--- src/rtl/mem_sram_arb_pkg.sv ---
// Shared definitions for the two-port SRAM arbiter (mem_sram_arbiter).
// Build option: define MEM_SRAM_ARB_RR_EN for round-robin arbitration.
// It is off by default, which gives fixed priority with dmem over imem.
package mem_sram_arb_pkg;

    // Port indices. They are also the encoding of the round-robin "last granted" pointer.
    localparam logic ARB_PORT_IMEM = 1'b0;
    localparam logic ARB_PORT_DMEM = 1'b1;

    // Returns true when a port wins a two-way contention, given the last-granted port.
    function automatic logic arb_rr_wins(input logic port, input logic last_gnt);
        return (port != last_gnt);
    endfunction

endpackage

--- src/rtl/mem_sram_arb_rsp.sv ---
// Response tracker for one arbiter port: in-flight flag, stall hold register,
// rvalid/rdata muxing and the "blocked" indication used by arbitration.
module mem_sram_arb_rsp
    import mem_sram_arb_pkg::*;
#(
    parameter int WIDTH = 64
) (
    input  logic             i_clk,
    input  logic             i_rst,
    input  logic             i_gnt,
    input  logic             i_rready,
    input  logic [WIDTH-1:0] i_sram_rdata,
    output logic             o_rvalid,
    output logic [WIDTH-1:0] o_rdata,
    output logic             o_blocked
);

    logic             r_inflight;
    logic             r_held;
    logic [WIDTH-1:0] r_hold_data;

    // The SRAM answers exactly one cycle after a grant.
    always_ff @(posedge i_clk or posedge i_rst) begin
        if (i_rst) begin
            r_inflight <= 1'b0;
        end else begin
            r_inflight <= i_gnt;
        end
    end

    // Capture a stalled SRAM response. SRAM reads done for the other port cannot overwrite it.
    always_ff @(posedge i_clk or posedge i_rst) begin
        if (i_rst) begin
            r_held      <= 1'b0;
            r_hold_data <= '0;
        end else if (r_inflight && !i_rready) begin
            r_held      <= 1'b1;
            r_hold_data <= i_sram_rdata;
        end else if (r_held && i_rready) begin
            r_held      <= 1'b0;
        end
    end

    assign o_rvalid  = r_inflight | r_held;
    assign o_rdata   = r_held ? r_hold_data : i_sram_rdata;
    assign o_blocked = o_rvalid & ~i_rready;

endmodule

--- src/rtl/mem_sram_arbiter.sv ---
// Two-requester arbiter and sequencer for a single-ported SRAM with a one-cycle read latency.
// Build option: MEM_SRAM_ARB_RR_EN selects round-robin arbitration. By default it is
// undefined and dmem has fixed priority over imem.
//
// Handshakes:
//  - req/gnt: the requester holds req, addr, strb and wdata stable until gnt. gnt is
//    combinational and means the SRAM access happens in this cycle.
//  - rvalid/rready: the response is transferred in a cycle where both are high. While
//    rvalid && !rready the port is blocked and is not granted. When rready accepts the
//    response, the same port may be granted again in that same cycle, so a combinational
//    path runs from rready to gnt.
module mem_sram_arbiter
    import mem_sram_arb_pkg::*;
#(
    parameter  int WIDTH = 64,
    parameter  int DEPTH = 1024,
    localparam int AW    = $clog2(DEPTH),
    localparam int SW    = WIDTH / 8
) (
    input  logic             g_clk,
    input  logic             g_reset,
    input  logic             imem_req,
    output logic             imem_gnt,
    input  logic [AW-1:0]    imem_addr,
    output logic             imem_rvalid,
    input  logic             imem_rready,
    output logic [WIDTH-1:0] imem_rdata,
    input  logic             dmem_req,
    output logic             dmem_gnt,
    input  logic [AW-1:0]    dmem_addr,
    input  logic [SW-1:0]    dmem_strb,
    input  logic [WIDTH-1:0] dmem_wdata,
    output logic             dmem_rvalid,
    input  logic             dmem_rready,
    output logic [WIDTH-1:0] dmem_rdata,
    output logic             sram_cen,
    output logic [SW-1:0]    sram_wstrb,
    output logic [AW-1:0]    sram_addr,
    output logic [WIDTH-1:0] sram_wdata,
    input  logic [WIDTH-1:0] sram_rdata
);

    logic             w_imem_blocked;
    logic             w_dmem_blocked;
    logic             w_imem_elig;
    logic             w_dmem_elig;
    logic             w_dmem_wins;
    logic             w_imem_gnt;
    logic             w_dmem_gnt;
    logic [AW-1:0]    r_addr_last;
    logic [WIDTH-1:0] r_wdata_last;

    assign w_imem_elig = imem_req & ~w_imem_blocked;
    assign w_dmem_elig = dmem_req & ~w_dmem_blocked;

`ifdef MEM_SRAM_ARB_RR_EN
    logic r_last_gnt;

    // Remember the last-granted port. Reset points at imem so that dmem wins the first contention.
    always_ff @(posedge g_clk or posedge g_reset) begin
        if (g_reset) begin
            r_last_gnt <= ARB_PORT_IMEM;
        end else if (w_dmem_gnt) begin
            r_last_gnt <= ARB_PORT_DMEM;
        end else if (w_imem_gnt) begin
            r_last_gnt <= ARB_PORT_IMEM;
        end
    end

    assign w_dmem_wins = arb_rr_wins(ARB_PORT_DMEM, r_last_gnt);
`else
    assign w_dmem_wins = 1'b1;
`endif

    // Pick at most one eligible port. Nothing is granted while reset is asserted.
    always_comb begin
        w_imem_gnt = 1'b0;
        w_dmem_gnt = 1'b0;
        if (!g_reset) begin
            if (w_imem_elig && w_dmem_elig) begin
                w_dmem_gnt = w_dmem_wins;
                w_imem_gnt = ~w_dmem_wins;
            end else begin
                w_imem_gnt = w_imem_elig;
                w_dmem_gnt = w_dmem_elig;
            end
        end
    end

    assign imem_gnt = w_imem_gnt;
    assign dmem_gnt = w_dmem_gnt;
    assign sram_cen = w_imem_gnt | w_dmem_gnt;

    // Keep the last address and write data so that idle cycles do not toggle the SRAM bus.
    always_ff @(posedge g_clk or posedge g_reset) begin
        if (g_reset) begin
            r_addr_last  <= '0;
            r_wdata_last <= '0;
        end else if (w_dmem_gnt) begin
            r_addr_last  <= dmem_addr;
            r_wdata_last <= dmem_wdata;
        end else if (w_imem_gnt) begin
            r_addr_last  <= imem_addr;
        end
    end

    // Route the granted port onto the SRAM. imem never writes.
    always_comb begin
        sram_addr  = r_addr_last;
        sram_wdata = r_wdata_last;
        sram_wstrb = '0;
        if (w_dmem_gnt) begin
            sram_addr  = dmem_addr;
            sram_wdata = dmem_wdata;
            sram_wstrb = dmem_strb;
        end else if (w_imem_gnt) begin
            sram_addr  = imem_addr;
        end
    end

    mem_sram_arb_rsp #(.WIDTH(WIDTH)) u_imem_rsp (
        .i_clk        (g_clk),
        .i_rst        (g_reset),
        .i_gnt        (w_imem_gnt),
        .i_rready     (imem_rready),
        .i_sram_rdata (sram_rdata),
        .o_rvalid     (imem_rvalid),
        .o_rdata      (imem_rdata),
        .o_blocked    (w_imem_blocked)
    );

    mem_sram_arb_rsp #(.WIDTH(WIDTH)) u_dmem_rsp (
        .i_clk        (g_clk),
        .i_rst        (g_reset),
        .i_gnt        (w_dmem_gnt),
        .i_rready     (dmem_rready),
        .i_sram_rdata (sram_rdata),
        .o_rvalid     (dmem_rvalid),
        .o_rdata      (dmem_rdata),
        .o_blocked    (w_dmem_blocked)
    );

endmodule

--- config.mk ---
export PLATFORM = ihp-sg13g2
export DESIGN_NAME = mem_sram_arbiter
export DESIGN_NICKNAME = d
export VERILOG_FILES = /design/src/rtl/mem_sram_arb_pkg.sv /design/src/rtl/mem_sram_arb_rsp.sv /design/src/rtl/mem_sram_arbiter.sv
export SDC_FILE = /design/constraint.sdc
export NUM_CORES = 1
export LEC_CHECK = 0
export BUFFER_PORTS_ARGS = -buffer_cell sg13g2_buf_2
export CAP_MARGIN = 20
export CORE_AREA = 20 20 208 211
export DETAILED_ROUTE_END_ITERATION = 7
export DIE_AREA = 0 0 228 231
export PLACE_DENSITY_LB_ADDON = 0.3
export SLEW_MARGIN = 30
export SYNTH_ARGS = -nofsm -noshare
export SYNTH_HDL_FRONTEND = slang
export SYNTH_HIERARCHICAL = 1
export SYNTH_SLANG_ARGS = --single-unit
--- constraint.sdc ---
create_clock -name g_clk -period 4.6 [get_ports g_clk]
set_input_delay 0.23 -clock g_clk [delete_from_list [all_inputs] [get_ports g_clk]]
set_output_delay 0.23 -clock g_clk [all_outputs]
set_load 0.05 [all_outputs]
==> results of run 1 <==
power by group through the flow:
stage | combinational (mW) | sequential [mW] | clock (mW)
4_1_cts | 1.09 | 3.00 | 1.47
5_1_grt | 1.14 | 3.03 | 1.53
3_5_place_dp | 1.09 | 3.02 | 0
3_3_place_gp | 1.08 | 3.01 | 0
2_1_floorplan | 0.811 | 2.98 | 0
6_report | 1.08 | 3.00 | 1.46
Yosys cell counts (all sizes together):
library cell	instances	area share
a21o	1	0.00073
a22oi	10	0.0062
and2	8	0.0042
buf	39	0.058
dfrbpq	206	0.58
inv	14	0.0044
mux2	320	0.33
nand2b	2	0.0010
nor2	1	0.00063
nor2b	7	0.0041
nor3	1	0.00052
o21ai	10	0.0052
or2	2	0.0010
worst max-delay path by stage:
stage / start / to / slack [ns] / cells after the start
floorplan: u_dmem_rsp/r_held / r_addr_last[0] / 2.80 / 8
global placement: u_dmem_rsp/r_held / sram_wdata[39] / 2.64 / 9
detailed placement: u_dmem_rsp/r_held / sram_wdata[58] / 2.58 / 9
CTS: u_dmem_rsp/r_held / sram_wdata[58] / 2.26 / 9
global route: u_dmem_rsp/r_held / sram_wdata[34] / 2.12 / 9
finish: u_dmem_rsp/r_held / sram_wdata[32] / 2.29 / 9
registers in the layout (all words and copies together), names as in the netlist:
name,flops
r_wdata_last,64
u_dmem_rsp/r_hold_data,64
u_imem_rsp/r_hold_data,64
r_addr_last,10
u_dmem_rsp/r_held,1
u_dmem_rsp/r_inflight,1
u_imem_rsp/r_held,1
u_imem_rsp/r_inflight,1
metal layers:
layer | track usage | share of wire
Metal5 | 0 | 0.00036
Metal4 | 0 | 0.0019
Metal3 | 0.1704 | 0.51
Metal2 | 0.2077 | 0.49
cell families (layout without fill, tap and decap cells):
family | count (synthesis) | count (layout) | share of synthesized area
muxes | 320 | 320 | 0.3340
DFF | 206 | 206 | 0.5805
buffers and inverters | 53 | 507 | 0.06189
AOI/OAI and AO/OA | 21 | 21 | 0.01219
and+or+nand+nor | 21 | 21 | 0.01148
metrics by stage:
stage                     cells  hold slack (ns)  power [mW]  instance area [sq um]
after detailed placement   1041           0.2998       4.103                  20400
after floorplan             621           0.2828       3.794                  17390
final                      1075          0.06862       5.543                  21790
after global routing       1075          0.04884       5.696                  21790
after CTS                  1075          0.05998       5.564                  21790
after global placement     1041           0.2975       4.089                  20400
layout make-up:
class	instances	area, sq um
sequential	206	10090
clock inverter	1	7.258
inverter	14	76.20
timing repair buffer	459	4013
clock buffer	33	1388
fill	1607	12970
multi-input combinational	362	6218
cell usage in the layout (no fill, tap or decap), drive strengths merged:
master / count
mux2: 320
nor3: 1
a22oi: 10
nand2b: 2
o21ai: 10
dfrbpq: 206
or2: 2
buf: 492
inv: 15
nor2b: 7
and2: 8
a21o: 1
nor2: 1
worst max-delay path, stage by stage (launching register included):
cell	delay, ns
dfrbpq_1	0.25
or2_1	0.15
nor2b_1	0.10
nand2b_1	0.11
nor2_2	0.13
buf_1	0.21
buf_1	0.23
buf_1	0.25
mux2_1	0.22
buf_2	0.14
==> impl_metrics.env, run 1 <==
export IMPL_grt_max_degree=9
export IMPL_internal_power_mw=4.284
export IMPL_hold_path_depth=2
export IMPL_drv_cap=0
export IMPL_netSwitchingPower_mw=1.258
export IMPL_period_minus_slack_ns=2.308
export IMPL_clk_pin_slew_ns=0.03
export IMPL_wl_per_cell_um=35.84
export IMPL_start_util=0.5001
export IMPL_switching_share=0.2270
export IMPL_reg2reg_depth=7
export IMPL_n_tap_cell=0
export IMPL_r2r_end="u_dmem_rsp/r_hold_data[19]"
export IMPL_drt_first_pass_iters=4
export IMPL_area_growth_pct=25.36
export IMPL_antenna_left=0
export IMPL_crit_required_ns=4.37
export IMPL_hold_path_endpoint="u_imem_rsp/r_held"
export IMPL_crit_fanout=8
export IMPL_cts_tree="built"
export IMPL_final_util=0.6270
export IMPL_rrSetupSlack_ns=2.82
export IMPL_synth_cells=621
export IMPL_power_frac_comb=0.195
export IMPL_dieArea_sq_um=52670
export IMPL_yosysWarnings=5
export IMPL_wl_metal2_um=18780
export IMPL_hp_class="input pin to register"
export IMPL_critPathArrivalTime_ns=2.08
export IMPL_cts_setup_buffers=0
export IMPL_drc=0
export IMPL_hold_viol=0
export IMPL_ios=377
export IMPL_pwr_share_seq=0.542
export IMPL_first_global_vias=7234
export IMPL_grt_overflow_total=0
export IMPL_metal4_length_um=74
export IMPL_hp_start="imem_rready"
export IMPL_port_buffers=376
export IMPL_synth_nets=783
export IMPL_cts_resized=0
export IMPL_relSlewSlack=0.8441
export IMPL_viasPerCell=5.877
export IMPL_syn_area_sq_um=17390
export IMPL_clk_latency_ns=0.30
export IMPL_ys_seq_elements=206
export IMPL_drt_iter0_markers=188
export IMPL_rsz0062_at_grt="false"
export IMPL_r2r_start="u_dmem_rsp/r_inflight"
export IMPL_fp_dieW_um=228
export IMPL_vias=6318
export IMPL_timing_clock_skew_ns=0.006358
export IMPL_numClockSinks=206
export IMPL_criticalPathCategory="register to primary output"
export IMPL_tns_ns=0
export IMPL_grt_pass1_wl_um=56070
export IMPL_cts_root_buffer="buf_8"
export IMPL_numCtsBuffers=31
export IMPL_wl_metal3_um=19660
export IMPL_p_per_area_nw_per_um2=254.3
export IMPL_ys_seq_area_frac=0.5805
export IMPL_drive_gt1_frac=0.3842
export IMPL_syn_area_per_cell_sq_um=28.00
export IMPL_routed_wl_um=38530
export IMPL_setup_ws_ns=2.292
export IMPL_dp_hpwl_um=32040
export IMPL_outcome="finished clean"
export IMPL_p_clk_frac=0.263
export IMPL_p_leak_nw=999.0
export IMPL_antenna_found_initial=0
export IMPL_finalNetCount=1236
export IMPL_timing_final_max_slew_violations=0
export IMPL_clockBufferDepth=3
export IMPL_rows=49
export IMPL_htreeDepth=2
export IMPL_gp_congestion=0.6422
export IMPL_grtUsageTotal=0.09380
export IMPL_core_area_sq_um=34760
export IMPL_finalCritPeriodShare=0.5017
export IMPL_ctsHoldBuffers=0
export IMPL_drv_fanout=0
export IMPL_synthDistinctLibCells=17
export IMPL_pre_cts_slack_ns=2.576
export IMPL_cp_end_kind="primary output"
export IMPL_fmaxAchievable_ghz=0.4333
export IMPL_antennaDiodeCount=0
export IMPL_worst_slew_pin_slew_ns=0.3910
export IMPL_cp_start_kind="register"
export IMPL_finalSetupViolCount=0
export IMPL_die_h_um=231
export IMPL_ir_worst_vdd_mv=2.481
Note: power is estimated with default switching activity, not from simulation.
==> run 2: changes to the inputs <==
--- a/config.mk
+++ b/config.mk
@@ -7,9 +7,9 @@
 export LEC_CHECK = 0
 export BUFFER_PORTS_ARGS = -buffer_cell sg13g2_buf_2
 export CAP_MARGIN = 20
-export CORE_AREA = 20 20 208 211
+export CORE_AREA = 20 20 216 219
 export DETAILED_ROUTE_END_ITERATION = 7
-export DIE_AREA = 0 0 228 231
+export DIE_AREA = 0 0 236 239
 export PLACE_DENSITY_LB_ADDON = 0.3
 export SLEW_MARGIN = 30
 export SYNTH_ARGS = -nofsm -noshare
==> constraint.sdc (replaced) <==
create_clock -name g_clk -period 2 [get_ports g_clk]
set_input_delay 0.1 -clock g_clk [delete_from_list [all_inputs] [get_ports g_clk]]
set_output_delay 0.1 -clock g_clk [all_outputs]
set_load 0.05 [all_outputs]
==> run 2 against run 1 <==
Flip-flop and latch count unchanged. Sequential power up 130%. Total power up 130%. Count of clock-buffer cells in the layout unchanged. Critical path depth unchanged. Final area up 6.1%. Global-route usage up 0.17 points. Register-to-register slack worse by 2.3 ns. Core utilization down 1.4 points. First-iteration DRC count up 22%.
==> impl_metrics.env, run 2 (synthesized netlist as in run 1, its figures left out) <==
export IMPL_outcome="finished clean"
export IMPL_grtUsagemetal4=0.0004564
export IMPL_crit_fanout=8
export IMPL_clk_latency_ns=0.30
export IMPL_wl_per_cell_um=36.76
export IMPL_die_h_um=239
export IMPL_finalNetCount=1319
export IMPL_criticalPathCategory="register to primary output"
export IMPL_rsz0062_at_grt="false"
export IMPL_start_util=0.4605
export IMPL_vias=6756
export IMPL_final_common_cell="buf_2"
export IMPL_grt_overflow_total=0
export IMPL_antennaDiodeCount=0
export IMPL_worst_slew_pin_slew_ns=0.2961
export IMPL_grt_util_metal2=0.2096
export IMPL_reg2reg_depth=7
export IMPL_port_buffers=376
export IMPL_critPathArrivalTime_ns=1.77
export IMPL_cts_setup_buffers=0
export IMPL_drive_gt1_frac=0.3670
export IMPL_drv_fanout=0
export IMPL_relSlewSlack=0.8819
export IMPL_crit_slowest_cell="buf_1"
export IMPL_final_cell_mix="385 x buf_2, 320 x mux2_1, 206 x dfrbpq_1"
export IMPL_dieArea_sq_um=56400
export IMPL_final_util=0.6127
export IMPL_finalCritPeriodShare=0.9341
export IMPL_grt_max_degree=9
export IMPL_rows=51
export IMPL_fill_cells=1731
export IMPL_cp_start_kind="register"
export IMPL_fmaxAchievable_ghz=0.5353
export IMPL_pre_cts_slack_ns=0.4873
export IMPL_dp_hpwl_um=32690
export IMPL_p_per_area_nw_per_um2=558.7
export IMPL_antenna_left=0
export IMPL_gp_congestion=0.6492
export IMPL_clockBufferDepth=3
export IMPL_crit_required_ns=1.90
export IMPL_hold_slack_ns=0.01732
export IMPL_finalSetupViolCount=0
export IMPL_drt_first_pass_iters=4
export IMPL_slowest_delay_ns=0.24
export IMPL_grt_busiest_layer="Metal2"
export IMPL_cp_end_kind="primary output"
export IMPL_path_cells="or2_1 -> nor2b_1 -> nand2b_1 -> nor2_2 -> buf_4 -> buf_1 -> a22oi_1 -> o21ai_1 -> buf_2"
export IMPL_critical_path_top_delay_family="buffers and inverters"
export IMPL_numClockSinks=206
export IMPL_metal3_usage=0.1746
export IMPL_fp_dieW_um=236
export IMPL_ir_worst_vdd_mv=9.027
export IMPL_p_leak_nw=1138
export IMPL_timing_clock_skew_ns=0.006837
export IMPL_drc=0
export IMPL_clk_pin_slew_ns=0.03
export IMPL_period_minus_slack_ns=1.868
export IMPL_numCtsBuffers=31
export IMPL_first_global_vias=7811
export IMPL_drt_iter0_markers=229
export IMPL_ios=377
export IMPL_crit_cells=9
export IMPL_hp_class="input pin to register"
export IMPL_cts_tree="built"
export IMPL_antenna_found_initial=0
export IMPL_hold_path_depth=2
export IMPL_cts_root_buffer="buf_8"
export IMPL_grtUsageTotal=0.09551
export IMPL_area_growth_pct=33.06
export IMPL_critPathBufInv=3
export IMPL_top_regs="r_wdata_last x64, u_dmem_rsp/r_hold_data x64, u_imem_rsp/r_hold_data x64"
export IMPL_viasPerCell=5.834
export IMPL_hold_viol=0
export IMPL_drv_cap=0
export IMPL_routed_wl_um=42560
export IMPL_setup_ws_ns=0.1318
export IMPL_core_area_sq_um=37750
export IMPL_grt_pass1_wl_um=61180
export IMPL_timing_final_max_slew_violations=0
export IMPL_tns_ns=0
export IMPL_finalPower_mw=12.92
export IMPL_htreeDepth=2
export IMPL_n_tap_cell=0
[run 2: changes by cell type in the layout (fill, tap and decap cells not counted), sizes merged]
cell / change
buf: +8
dlygate4sd3: +75
[run 2: what timing repair did]
action                                 4_1_cts  5_1_grt
endpoints found under the hold margin       66       10
setup endpoints to repair                    0        1
hold buffers                                65       10
resized for setup                            0        1
[run 2: routing by layer]
metal | wire (um) | part of all wire | up-vias
Metal1 | - | - | 3466
Metal2 | 20690 | 0.49 | 3234
Metal3 | 21420 | 0.50 | 56
Metal4 | 454 | 0.011 | 0
Metal5 | 0 | 0 | -
[run 2: metrics by stage]
step / std cells / instance area (sq um)
finish: 1158 / 23130
global route: 1158 / 23130
CTS: 1148 / 22970
detailed placement: 1049 / 20510
global placement: 1049 / 20510
floorplan: 621 / 17390
[run 2: final cells by class]
cell class,count,area (sq um),area share
clock inverter,1,7.258,0.0003137
multi-input combinational,362,6218,0.2688
timing repair buffer,542,5352,0.2314
inverter,14,76.20,0.003294
sequential,206,10090,0.4362
clock buffer,33,1388,0.06000
[run 2: final timing paths]
check	from	slack, ns	to
setup reg to reg	u_dmem_rsp/r_held	0.57	r_wdata_last[4]
max in group asynchronous	g_reset	1.26	u_dmem_rsp/r_hold_data[58]
hold reg to reg	r_addr_last[6]	0.31	r_addr_last[6]
setup / recovery	u_dmem_rsp/r_held	0.13	sram_addr[6]
min in group asynchronous	g_reset	0.25	u_dmem_rsp/r_hold_data[39]
hold / removal	dmem_wdata[36]	0.02	r_wdata_last[36]
[run 2: where the power goes]
part           internal, mW  total (mW)  switching, mW
combinational          1.08        2.63           1.54
clock                  2.21        3.39           1.18
sequential             6.65        6.91          0.258
==> run 3: changes to the inputs <==
==> constraint.sdc (replaced) <==
create_clock -name g_clk -period 1.6 [get_ports g_clk]
set_input_delay 0.08 -clock g_clk [delete_from_list [all_inputs] [get_ports g_clk]]
set_output_delay 0.08 -clock g_clk [all_outputs]
set_load 0.05 [all_outputs]
==> run 3 against run 2 <==
The flow now finishes with violations (setup timing). Sequential power is 25% higher. Global-route usage is 0.89 points higher. Critical endpoint is now sram_addr[8]. Setup slack lost 0.22 ns. Critical path type unchanged.
==> impl_metrics.env, run 3 (synthesized netlist as in run 1, its figures left out) <==
export IMPL_tns_ns=-0.7149
export IMPL_path_cells="or2_2 -> nor2b_2 -> nand2b_1 -> nor2_2 -> buf_8 -> buf_16 -> buf_4 -> a22oi_1 -> o21ai_1 -> buf_4"
export IMPL_finalSetupViolCount=34
export IMPL_start_util=0.4605
export IMPL_setup_ws_ns=-0.08424
export IMPL_metal4_length_um=1386
export IMPL_relSlewSlack=0.8901
export IMPL_place_area_sq_um=20650
export IMPL_drv_cap=0
export IMPL_cts_root_buffer="buf_8"
export IMPL_first_global_vias=8302
export IMPL_ir_worst_vdd_mv=9.436
export IMPL_area_growth_pct=48.53
export IMPL_htreeDepth=2
export IMPL_worst_slew_pin_slew_ns=0.2756
export IMPL_fp_dieW_um=236
export IMPL_hp_class="input pin to register"
export IMPL_drc=0
export IMPL_p_leak_nw=1047
export IMPL_outcome="finished with violations"
export IMPL_criticalPathCategory="register to primary output"
export IMPL_path_common_cell="buf_4"
export IMPL_violations="setup timing"
export IMPL_final_common_cell="buf_2"
export IMPL_drt_iter0_markers=394
export IMPL_routed_wl_um=49220
export IMPL_clk_latency_ns=0.30
export IMPL_timing_final_max_slew_violations=0
export IMPL_final_util=0.6840
export IMPL_top_regs="r_wdata_last x64, u_dmem_rsp/r_hold_data x64, u_imem_rsp/r_hold_data x64"
export IMPL_crit_required_ns=1.52
export IMPL_crit_slowest_cell="buf_4"
export IMPL_drv_fanout=0
export IMPL_fmaxAchievable_ghz=0.5937
export IMPL_wl_metal3_um=22950
export IMPL_critPathArrivalTime_ns=1.60
export IMPL_internal_power_mw=12.90
export IMPL_antenna_found_initial=0
export IMPL_fin_area_sq_um=25820
export IMPL_crit_fanout=8
export IMPL_grt_pass1_wl_um=66820
export IMPL_wl_per_cell_um=38.70
export IMPL_switching_share=0.2343
export IMPL_ios=377
export IMPL_rows=51
export IMPL_critPathBufInv=4
export IMPL_netSwitchingPower_mw=3.949
export IMPL_drive_gt1_frac=0.3844
export IMPL_critical_path_top_delay_family="buffers and inverters"
export IMPL_numCtsBuffers=31
export IMPL_rsz0062_at_grt="true"
export IMPL_gp_congestion=0.6502
export IMPL_dp_hpwl_um=32100
export IMPL_vias=7651
export IMPL_timing_clock_skew_ns=0.006624
export IMPL_clk_pin_slew_ns=0.03
export IMPL_hold_viol=0
export IMPL_cp_end_kind="primary output"
export IMPL_die_h_um=239
export IMPL_viasPerCell=6.015
export IMPL_antennaDiodeCount=0
export IMPL_slowest_delay_ns=0.20
export IMPL_p_clk_frac=0.253
export IMPL_grt_overflow_total=0
export IMPL_finalCritPeriodShare=1.053
export IMPL_period_minus_slack_ns=1.684
export IMPL_antenna_left=0
export IMPL_port_buffers=376
export IMPL_cts_tree="built"
export IMPL_final_cell_mix="326 x buf_2, 302 x mux2_1, 205 x dfrbpq_1"
export IMPL_n_tap_cell=0
export IMPL_p_per_area_nw_per_um2=652.6
export IMPL_numClockSinks=206
export IMPL_core_area_sq_um=37750
export IMPL_drt_first_pass_iters=4
export IMPL_grtUsageTotal=0.1044
export IMPL_grt_max_degree=9
export IMPL_dieArea_sq_um=56400
export IMPL_cp_start_kind="register"
export IMPL_power_frac_comb=0.233
export IMPL_finalNetCount=1433
export IMPL_clockBufferDepth=3
export IMPL_pwr_share_seq=0.514
export IMPL_wl_metal2_um=24890
-- run 3: cell types whose count changed in the layout (fill, tap and decap cells not counted), sizes merged --
cell / before / now
buf: 500 / 551
dlygate4sd2: 0 / 1
dlygate4sd3: 75 / 137
-- run 3: power groups by stage --
stage               clock [mW]  combinational (mW)  sequential, mW
finish                    4.27                3.92            8.66
global route              4.47                4.09            8.73
CTS                       4.26                3.56            8.63
detailed placement           0                3.15            8.67
global placement             0                3.13            8.67
floorplan                    0                2.34            8.57
-- run 3: final timing paths --
path / start / slack (ns) / to / cells after the start
min: sram_rdata[60] / 0.02 / u_dmem_rsp/r_hold_data[60] / 2
max in group asynchronous: g_reset / 0.88 / r_wdata_last[28] / 4
max reg2reg: u_dmem_rsp/r_held / -0.04 / r_addr_last[7] / 10
min reg2reg: u_dmem_rsp/r_hold_data[48] / 0.31 / u_dmem_rsp/r_hold_data[48] / 1
max: u_dmem_rsp/r_held / -0.08 / sram_addr[8] / 10
min in group asynchronous: g_reset / 0.16 / u_imem_rsp/r_hold_data[42] / 2
-- run 3: per-stage QoR --
| step | total power [mW] | std cells | hold slack, ns | setup slack (ns) |
|---|---|---|---|---|
| after floorplan | 10.91 | 621 | 0.1328 | 0.009894 |
| after global placement | 11.80 | 1060 | 0.2170 | 0.1751 |
| after detailed placement | 11.82 | 1060 | 0.2225 | 0.1296 |
| after CTS | 16.46 | 1240 | 0.001939 | -0.01891 |
| after global routing | 17.29 | 1272 | -0.0009136 | -0.1633 |
| final | 16.85 | 1272 | 0.01827 | -0.08424 |
-- run 3: layout make-up --
| type | instances | area [sq um] |
|---|---|---|
| Fill cell | 1491 | 11930 |
| Sequential cell | 206 | 10090 |
| Timing Repair Buffer | 656 | 7980 |
| Multi-Input combinational cell | 362 | 6276 |
| Clock buffer | 33 | 1388 |
| Inverter | 14 | 78.02 |
| Clock inverter | 1 | 7.258 |
-- run 3: per-layer routing --
layer / GRT usage / up-vias / share of wire
Metal5: 0 / - / 0
Metal4: 0.003499 / 0 / 0.028
Metal3: 0.1795 / 158 / 0.47
Metal2: 0.2404 / 3784 / 0.51
Metal1: - / 3709 / -
-- run 3: repair_timing --
item / in CTS / in global routing
setup buffers: 9 / 35
pin swaps: 2 / 10
endpoints found under the setup margin: 106 / 90
hold buffers: 137 / 1
gates resized for setup: 97 / 96
endpoints found under the hold margin: 183 / 1
